--- config.mk ---
export PLATFORM = ihp-sg13g2
export DESIGN_NAME = mul_operand_sequencer
export DESIGN_NICKNAME = d
export VERILOG_FILES = /design/src/rtl/mul_operand_sequencer.sv
export SDC_FILE = /design/constraint.sdc
export NUM_CORES = 1
export LEC_CHECK = 0
export ABC_AREA = 1
export ABC_CLOCK_PERIOD_IN_PS = 1300
export BUFFER_PORTS_ARGS = -buffer_cell sg13g2_buf_2
export CELL_PAD_IN_SITES_DETAIL_PLACEMENT = 0
export CELL_PAD_IN_SITES_GLOBAL_PLACEMENT = 1
export CORE_MARGIN = 24
export CORE_UTILIZATION = 42
export DETAILED_ROUTE_END_ITERATION = 8
export PLACE_DENSITY_LB_ADDON = 0.1
export SETUP_SLACK_MARGIN = 0.4
export SLEW_MARGIN = 0
export SYNTH_ARGS = -nofsm -noshare
export SYNTH_HDL_FRONTEND = slang
export SYNTH_SLANG_ARGS = --single-unit
--- constraint.sdc ---
create_clock -name clk -period 1.3 [get_ports clk]
set_clock_uncertainty 0.2 [all_clocks]
set_input_delay 0.39 -clock clk [delete_from_list [all_inputs] [get_ports clk]]
set_output_delay 0.39 -clock clk [all_outputs]
set_load 0.05 [all_outputs]
--- src/rtl/mul_operand_sequencer.sv ---
// mul_operand_sequencer
//   Feeds operand pairs from a small FIFO into a sequential 8x8 multiplier,
//   waits out its fixed latency, and returns each 16-bit product over a
//   valid/ready result stream. Pairs with a zero operand skip the multiplier.
//   Exactly one product is in flight at a time, so results leave in push order.

module mul_operand_sequencer #(
   parameter int DEPTH   = 4,   // operand FIFO entries, power of 2, >= 2
   parameter int MUL_LAT = 5    // cycles from mul_st until mul_answer is final, >= 1
) (
   input  logic                    clk,
   input  logic                    rst,
   // operand stream
   input  logic                    in_valid,
   output logic                    in_ready,
   input  logic [7:0]              in_a,
   input  logic [7:0]              in_b,
   // multiplier interface
   output logic                    mul_st,
   output logic [7:0]              mul_a,
   output logic [7:0]              mul_b,
   input  logic [15:0]             mul_answer,
   // result stream
   output logic                    out_valid,
   input  logic                    out_ready,
   output logic [15:0]             out_result,
   // status
   output logic [$clog2(DEPTH):0]  fifo_count,
   output logic                    busy
);

   localparam int PTR_W = $clog2(DEPTH);
   localparam int LAT_W = $clog2(MUL_LAT) + 1;

   localparam logic [PTR_W:0]   FULL_COUNT = (PTR_W + 1)'(DEPTH);
   localparam logic [LAT_W-1:0] LAT_LOAD   = LAT_W'(MUL_LAT - 1);

   typedef enum logic [1:0] {
      S_IDLE,
      S_START,
      S_WAIT,
      S_HOLD
   } state_t;

   state_t state;
   state_t state_next;

   // ------------------------------------------------------------------
   // Operand FIFO
   // ------------------------------------------------------------------
   logic [15:0]      mem [DEPTH];
   logic [PTR_W-1:0] wr_ptr;
   logic [PTR_W-1:0] rd_ptr;
   logic [15:0]      head;
   logic [7:0]       head_a;
   logic [7:0]       head_b;
   logic             push;
   logic             pop;

   // Readiness looks only at the occupancy, never at a same-cycle pop, so a
   // full FIFO refuses a push even in the cycle it is being drained.
   assign in_ready = (fifo_count < FULL_COUNT);
   assign push     = in_valid && in_ready;

   assign head   = mem[rd_ptr];
   assign head_a = head[15:8];
   assign head_b = head[7:0];

   // Storage write: one entry per accepted operand pair.
   // NOTE: the storage array carries no reset; an entry is only read after
   // the write pointer has passed it, so clearing it would cost flops for nothing.
   always_ff @(posedge clk) begin
      if (push) begin
         mem[wr_ptr] <= {in_a, in_b};
      end
   end

   // Pointers and occupancy; pointers wrap naturally because DEPTH is a power of 2.
   // NOTE: every register here uses <= so all flops update from pre-edge values.
   always_ff @(posedge clk) begin
      if (rst) begin
         wr_ptr     <= '0;
         rd_ptr     <= '0;
         fifo_count <= '0;
      end else begin
         if (push) begin
            wr_ptr <= wr_ptr + 1'b1;
         end
         if (pop) begin
            rd_ptr <= rd_ptr + 1'b1;
         end
         case ({push, pop})
            2'b10:   fifo_count <= fifo_count + 1'b1;
            2'b01:   fifo_count <= fifo_count - 1'b1;
            default: fifo_count <= fifo_count;
         endcase
      end
   end

   // ------------------------------------------------------------------
   // Sequencing FSM
   // ------------------------------------------------------------------
   logic [LAT_W-1:0] lat_cnt;
   logic             load_zero;     // zero operand: result known without multiplying
   logic             start_lat;     // START cycle: arm the latency counter
   logic             capture;       // last WAIT cycle: mul_answer is final
   logic             release_out;   // result handshake completed

   // State register.
   always_ff @(posedge clk) begin
      if (rst) begin
         state <= S_IDLE;
      end else begin
         state <= state_next;
      end
   end

   // Next-state and per-cycle control strobes.
   // NOTE: every output of this block gets a default first so no path leaves
   // one unassigned, which would otherwise infer a latch.
   always_comb begin
      state_next  = state;
      pop         = 1'b0;
      load_zero   = 1'b0;
      start_lat   = 1'b0;
      capture     = 1'b0;
      release_out = 1'b0;
      case (state)
         S_IDLE: begin
            if (fifo_count != '0) begin
               pop = 1'b1;
               if ((head_a == 8'd0) || (head_b == 8'd0)) begin
                  load_zero  = 1'b1;
                  state_next = S_HOLD;
               end else begin
                  state_next = S_START;
               end
            end
         end
         S_START: begin
            start_lat  = 1'b1;
            state_next = S_WAIT;
         end
         S_WAIT: begin
            if (lat_cnt == '0) begin
               capture    = 1'b1;
               state_next = S_HOLD;
            end
         end
         S_HOLD: begin
            if (out_ready) begin
               release_out = 1'b1;
               state_next  = S_IDLE;
            end
         end
         default: begin
            state_next = S_IDLE;
         end
      endcase
   end

   // The start pulse is gated by reset so it can never reach the multiplier
   // in a cycle where the multiplier itself is being reset.
   assign mul_st = (state == S_START) && !rst;
   assign busy   = (state != S_IDLE);

   // ------------------------------------------------------------------
   // Datapath registers
   // ------------------------------------------------------------------

   // Operand holding registers: loaded only on a pop, so they stay stable
   // through START and WAIT while the multiplier works on them.
   always_ff @(posedge clk) begin
      if (rst) begin
         mul_a <= 8'd0;
         mul_b <= 8'd0;
      end else if (pop) begin
         mul_a <= head_a;
         mul_b <= head_b;
      end
   end

   // Latency counter: armed in START, counts down through WAIT.
   always_ff @(posedge clk) begin
      if (rst) begin
         lat_cnt <= '0;
      end else if (start_lat) begin
         lat_cnt <= LAT_LOAD;
      end else if ((state == S_WAIT) && (lat_cnt != '0)) begin
         lat_cnt <= lat_cnt - 1'b1;
      end
   end

   // Result register: mul_answer is sampled only on the final WAIT cycle,
   // so its intermediate values never reach the output.
   always_ff @(posedge clk) begin
      if (rst) begin
         out_result <= 16'd0;
         out_valid  <= 1'b0;
      end else if (load_zero) begin
         out_result <= 16'd0;
         out_valid  <= 1'b1;
      end else if (capture) begin
         out_result <= mul_answer;
         out_valid  <= 1'b1;
      end else if (release_out) begin
         out_valid  <= 1'b0;
      end
   end

endmodule

==> results.py, run 1 <==
metrics = {
    "run_status": {
        "status": "finished with violations",
        "violations": "fanout limit, setup timing",
    },
    "clock_network": {
        "cts_root_buf": "buf_8",
        "h-tree-depth": 4,
        "ctsLongestPathBuffers": 2,
        "clk_latency_ps": 300,
        "cts_tree": "done",
        "cts_buffers": 17,
        "path_clk_slew_ps": 30,
        "numClockSinks": 112,
    },
    "global_route": {
        "antenna_found_initial": 0,
        "grt_usage": 0.0709,
        "first_global_vias": 5058,
        "grt_max_degree": 17,
        "grt_pass1_wl_mm": 32.4,
        "grt-ovfl-total": 0,
    },
    "synthesis": {
        "ys_warn_count": 1,
        "ys_types": 26,
        "synth_area_um2": 9710,
        "ys_seq_area_frac": 0.565,
        "synth_cells": 579,
        "syn_area_per_cell_um2": 16.8,
        "synth-seq-cells": 112,
    },
    "power": {
        "p_sw_mw": 4.28,
        "ir_drop_mv": 9.53,
        "p_int_mw": 11.3,
        "power_frac_seq": 0.430,
        "p_per_area_nw_per_um2": 1010,
        "clock_power_share": 0.192,
        "combPwrFrac": 0.378,
        "total_power_mw": 15.5,
        "leakagePower_nw": 579,
        "power_switching_share": 0.275,
    },
    "sta": {
        "hold_ws_ps": 72.3,
        "drv_fanout": 1,
        "post-route-period-util": 1.16,
        "rsz0062_at_grt": "true",
        "max_freq_mhz": 664,
        "fin_crit_ps": 1510,
        "hold_violations": 0,
        "fin_ws_ps": -206,
        "worstMarginPinSlew_ps": 176,
        "setup_violations": 42,
        "slew_headroom": 0.930,
        "slew_violations": 0,
    },
    "floorplanning": {
        "coreArea_um2": 22400,
        "die_w_um": 200,
        "initial_core_util": 0.434,
        "die_area_um2": 40000,
        "tap_cells": 0,
        "rows": 39,
        "die_h_um": 200,
        "num_io_pins": 75,
    },
    "cells_and_area": {
        "nets": 976,
        "final_common_cell": "buf_1",
        "regArea_um2": 5560,
        "drive_gt1_frac": 0.346,
        "stdcell_area_um2": 15400,
        "final_cell_mix": "buf_1 (135), nand2_1 (132), tiehi (112)",
        "fillers": 1060,
        "antenna_cells": 0,
        "multi_input_area_um2": 3740,
        "area.growth.synth_to_final_pct": 58.6,
    },
    "routing": {
        "drc": 0,
        "antenna_left": 0,
        "drt_wl_total_mm": 21.0,
        "drt-wirelength-per-cell_um": 22.1,
        "route.vias.total": 4869,
        "viasPerCell": 5.11,
        "first_pass_iters": 4,
        "drt_iter0_markers": 191,
    },
    "worst_setup_path": {
        "worst-setup-path-type": "reg -> reg",
        "worst_ep_arrival_time_ps": 1480,
        "startpoint_type": "flop",
        "cp_max_fo": 3,
        "critPathRequiredTime_ps": 1280,
        "setup.worst_path.end_class": "flop",
    },
    "job": {
        "drv_cap": 0,
    },
    "place": {
        "post-dp-hpwl_mm": 14.9,
        "placed_area_um2": 11800,
        "gp_congestion": 0.531,
        "io_buffers": 74,
    },
    "worst_hold_path": {
        "hold_class": "in -> reg",
    },
}
[synth_stat cells, drive strengths merged]
master | count | share of area
buf | 33 | 0.055
dfrbpq | 112 | 0.57
nand2b | 1 | 0.00093
xor2 | 2 | 0.0030
nor3 | 6 | 0.0056
nor2 | 19 | 0.016
o21ai | 85 | 0.079
a221oi | 1 | 0.0015
and2 | 1 | 0.00093
tiehi | 1 | 0.00075
a21oi | 47 | 0.050
nor2b | 1 | 0.0013
nand3 | 35 | 0.033
and3 | 1 | 0.0013
inv | 31 | 0.022
nand2 | 203 | 0.16
[power groups by stage]
| stage | Sequential, mW | Clock (mW) | Combinational [mW] |
|---|---|---|---|
| 2_1_floorplan | 7.00 | 0 | 2.30 |
| 3_3_place_gp | 6.61 | 0 | 3.65 |
| 3_5_place_dp | 6.64 | 0 | 3.69 |
| 4_1_cts | 6.67 | 3.05 | 5.25 |
| 5_1_grt | 6.77 | 3.18 | 6.35 |
| 6_report | 6.69 | 2.99 | 5.87 |
[final timing paths]
path              cells after the start  slack, ps                          to                   from
hold reg to reg                       2         90         mem[2][1]$_DFFE_PP_    mem[2][1]$_DFFE_PP_
setup reg to reg                     15       -210     lat_cnt[2]$_SDFFE_PP0P_  state[0]$_SDFFE_PP0P_
setup / recovery                     15       -210     lat_cnt[2]$_SDFFE_PP0P_  state[0]$_SDFFE_PP0P_
hold / removal                        3         70  out_result[3]$_SDFFE_PP0P_          mul_answer[3]
[routing by layer]
layer	vias up	track usage	wire, um	part of all wire
Metal1	2606	-	-	-
Metal2	2196	0.179	11700	0.56
Metal3	65	0.112	9100	0.43
Metal4	2	0	212	0.010
Metal5	-	0	7	0.00033
[what timing repair did]
action / CTS / global route
gates resized for setup: 191 / 59
setup buffers: 80 / 24
pin swaps: 23 / 25
setup endpoints to repair: 149 / 151
hold buffers: 0 / 0
[area by class of cell]
class,count,area share
timing repair buffer,264,0.269
inverter,31,0.0180
sequential,112,0.361
tie,112,0.0528
clock buffer,32,0.0557
multi-input combinational,402,0.243
[registers in the layout, indices dropped and copies added (netlist names), named ones only]
register	cells
mem	64
out_result	16
mul_a	8
mul_b	8
lat_cnt	4
fifo_count	3
rd_ptr	2
state	2
wr_ptr	2
out_valid	1
[cell families after synthesis]
family | Yosys count | share of synthesized area
AO/OA/AOI/OAI | 133 | 0.131
XOR/XNOR | 2 | 0.00299
flip-flops | 112 | 0.565
buffers and inverters | 64 | 0.0766
AND/OR/NAND/NOR | 267 | 0.223
other | 1 | 0.000748
[through the flow]
stage	std cells	utilization	setup slack, ps	setup TNS [ps]
6_report	953	0.689	-206	-3810
3_5_place_dp	817	0.529	-211	-5120
4_1_cts	929	0.658	-117	-2310
5_1_grt	953	0.689	-289	-7950
2_1_floorplan	690	-	5.26	0
3_3_place_gp	817	0.529	-186	-4300
[worst max-delay path, stage by stage, from the launching register on]
cell,delay (ps)
dfrbpq_2,210
inv_4,30
nor2_2,60
buf_1,80
buf_1,70
buf_1,70
buf_1,70
buf_1,60
buf_1,60
buf_1,80
buf_1,90
buf_1,70
buf_1,60
buf_2,70
a21oi_2,30
a21oi_1,60
Power figures use the tool's default switching activity.
==> run 2: changes to the inputs <==
--- a/config.mk
+++ b/config.mk
@@ -5,16 +5,16 @@
 export SDC_FILE = /design/constraint.sdc
 export NUM_CORES = 1
 export LEC_CHECK = 0
-export ABC_AREA = 1
 export ABC_CLOCK_PERIOD_IN_PS = 1300
 export BUFFER_PORTS_ARGS = -buffer_cell sg13g2_buf_2
 export CELL_PAD_IN_SITES_DETAIL_PLACEMENT = 0
 export CELL_PAD_IN_SITES_GLOBAL_PLACEMENT = 1
 export CORE_MARGIN = 24
-export CORE_UTILIZATION = 42
+export CORE_UTILIZATION = 30
 export DETAILED_ROUTE_END_ITERATION = 8
 export PLACE_DENSITY_LB_ADDON = 0.1
 export SETUP_SLACK_MARGIN = 0.4
+export SKIP_LAST_GASP = 1
 export SLEW_MARGIN = 0
 export SYNTH_ARGS = -nofsm -noshare
 export SYNTH_HDL_FRONTEND = slang
==> run 2 against run 1 <==
Against the previous run: the run still ends with fanout limit, setup timing unresolved; largest power group unchanged; count of clock-buffer cells in the layout unchanged; sequential share of layout area rose by 2.3 points; critical path depth fell by 7; die area rose by 25%; final cell count shrank 19%; highest routed layer is now Metal4; synthesized area is 4.6% lower; first-iteration DRC count is 53% lower; core utilization down 20 points; synthesized cell count decreased by 35%; design area is 6.1% lower; sequential cell count unchanged.
==> results.py, run 2 <==
metrics = {
    "worst_setup_path": {
        "startpoint_type": "flop",
        "critPathRequiredTime_ps": 1290,
        "r2r_cells": 8,
        "setup.worst_path.end_class": "flop",
        "max_stage_delay_ps": 250,
        "cp_cell_sequence": "buf_16 -> mux4_1 -> nor4_2 -> a22oi_1 -> o21ai_1 -> buf_2 -> buf_8 -> nor2b_2",
        "cp_slowest_cell": "mux4_1",
        "cp_max_fo": 8,
        "worst-setup-path-type": "reg -> reg",
        "worst_ep_arrival_time_ps": 1580,
    },
    "sta": {
        "fin_ws_ps": -295,
        "slew_violations": 0,
        "setup_violations": 43,
        "post-route-period-util": 1.23,
        "fin_crit_ps": 1600,
        "slew_headroom": 0.895,
        "hold_violations": 0,
        "drv_fanout": 1,
        "hold_ws_ps": 107,
        "rsz0062_at_grt": "true",
        "max_freq_mhz": 627,
        "worstMarginPinSlew_ps": 263,
    },
    "routing": {
        "drt_iter0_markers": 90,
        "drc": 0,
        "drt_wl_total_mm": 18.7,
        "first_pass_iters": 4,
        "viasPerCell": 4.78,
        "antenna_left": 0,
        "route.vias.total": 3706,
        "drt-wirelength-per-cell_um": 24.1,
    },
    "worst_hold_path": {
        "hold_depth": 2,
        "hold_class": "in -> reg",
    },
    "cells_and_area": {
        "antenna_cells": 0,
        "top_regs": "mem x64, out_result x16",
        "area.growth.synth_to_final_pct": 56.2,
        "max_flop_register": "mem",
        "nets": 798,
        "stdcell_area_um2": 14500,
        "drive_gt1_frac": 0.320,
        "final_cell_mix": "buf_1 (172), tiehi (112), mux2_1 (81)",
        "final_common_cell": "buf_1",
        "utilization": 0.484,
        "largest_reg_flops": 64,
    },
    "synthesis": {
        "synth.most_common_cell": "dfrbpq_1",
        "synthTopCellsByArea": "dfrbpq_1 (59%), mux2_1 (16%), mux4_1 (6.6%)",
        "synth_area_um2": 9260,
        "synth-seq-cells": 112,
        "ys_types": 27,
        "ys_warn_count": 1,
        "syn_area_per_cell_um2": 24.4,
        "synth.largest_area_cell": "dfrbpq_1",
        "ys_seq_area_frac": 0.592,
        "synth_flop_cell": "dfrbpq_1",
        "synth_common_cells": "dfrbpq_1 (112), mux2_1 (81), nand2_1 (38), a21oi_1 (24), nor2_1 (18)",
        "yosysTopAreaCellShare": 0.592,
        "synth_cells": 379,
    },
    "global_route": {
        "grt_max_degree": 17,
        "grt_usage": 0.0511,
        "antenna_found_initial": 0,
        "grt-ovfl-total": 0,
        "first_global_vias": 4274,
        "grt_pass1_wl_mm": 29.1,
    },
    "place": {
        "io_buffers": 74,
        "gp_congestion": 0.545,
        "dpl_worst_slack_ps": -339,
        "placed_area_um2": 11900,
        "post-dp-hpwl_mm": 14.3,
    },
    "floorplanning": {
        "die_w_um": 224,
        "die_h_um": 224,
        "rows": 45,
        "die_area_um2": 50000,
        "num_io_pins": 75,
        "tap_cells": 0,
        "initial_core_util": 0.310,
        "coreArea_um2": 29900,
    },
    "clock_network": {
        "numClockSinks": 112,
        "ctsLongestPathBuffers": 2,
        "cts_root_buf": "buf_8",
        "cts_buffers": 17,
        "cts_hold_buf": 0,
        "h-tree-depth": 4,
        "clk_latency_ps": 300,
        "cts_tree": "done",
        "path_clk_slew_ps": 30,
    },
    "run_status": {
        "status": "finished with violations",
        "violations": "fanout limit, setup timing",
    },
    "power": {
        "total_power_mw": 14.1,
        "p_per_area_nw_per_um2": 974,
        "ir_drop_mv": 34.6,
        "leakagePower_nw": 1080,
    },
    "job": {
        "drv_cap": 0,
    },
}
## run 2: cell count changes in the layout (fill, tap and decap cells not counted), moves of 34 or more
cell	delta
o21ai_1	-81
nand3_1	-34
nand2_2	-50
buf_1	+37
mux2_1	+81
nand2_1	-115
## run 2: cell families (layout without fill, tap and decap cells)
logic type | after synthesis | count (layout) | share of synthesized area
AOI/OAI and AO/OA | 32 | 32 | 0.0325
xor gates and xnor gates | 7 | 7 | 0.0110
buffers and inverters | 33 | 318 | 0.0441
DFF | 112 | 112 | 0.592
muxes | 97 | 97 | 0.225
other | 1 | 112 | 0.000784
and+or+nand+nor | 97 | 97 | 0.0946
## run 2: path summary, 6_finish.rpt
path / start / endpoint / slack [ps]
worst max-delay path: flop / out_result[1]$_SDFFE_PP0P_ / -300
worst min-delay path: in_b[5] / mem[0][5]$_DFFE_PP_ / 110
worst max register to register: flop / out_result[1]$_SDFFE_PP0P_ / -300
worst min register to register: mem[1][10]$_DFFE_PP_ / mem[1][10]$_DFFE_PP_ / 120
## run 2: layout make-up
class	count	area, um^2
fillers	1737	15400
repair buffers	280	3590
inverters	6	52.6
flip-flops and latches	112	5550
multi-input cells	233	3600
clock buffers	32	858
tie cells	112	813
## run 2: critical path: cells and delay by family (launching register included)
| kind | cells | cell delay, ps |
|---|---|---|
| AOI/OAI and AO/OA | 2 | 270 |
| muxes | 1 | 250 |
| buffers and inverters | 3 | 340 |
| DFF | 1 | 230 |
| and+or+nand+nor | 2 | 210 |
## run 2: what timing repair did
action,4_1_cts,5_1_grt
pin swaps,14,16
resized for setup,152,29
setup buffers,63,12
endpoints found under the setup margin,151,151
## run 2: metal layers
layer   wire length, um  share of wire  global-route usage
Metal2            10100           0.54               0.120
Metal3             8630           0.46              0.0873
Metal4                2        0.00011                   0
Metal5                0              0                   0
## run 2: report_power, final
group	internal, mW	switching, mW	total, mW
clock network	1.97	1.01	2.98
registers	6.12	0.425	6.55
logic	2.72	1.85	4.56
total	10.8	3.28	14.1
## run 2: through the flow
stage | TNS [ps] | instances
2_1_floorplan | -2830 | 490
3_3_place_gp | -12600 | 668
3_5_place_dp | -12870 | 668
4_1_cts | -6340 | 763
5_1_grt | -11430 | 775
6_report | -7520 | 775
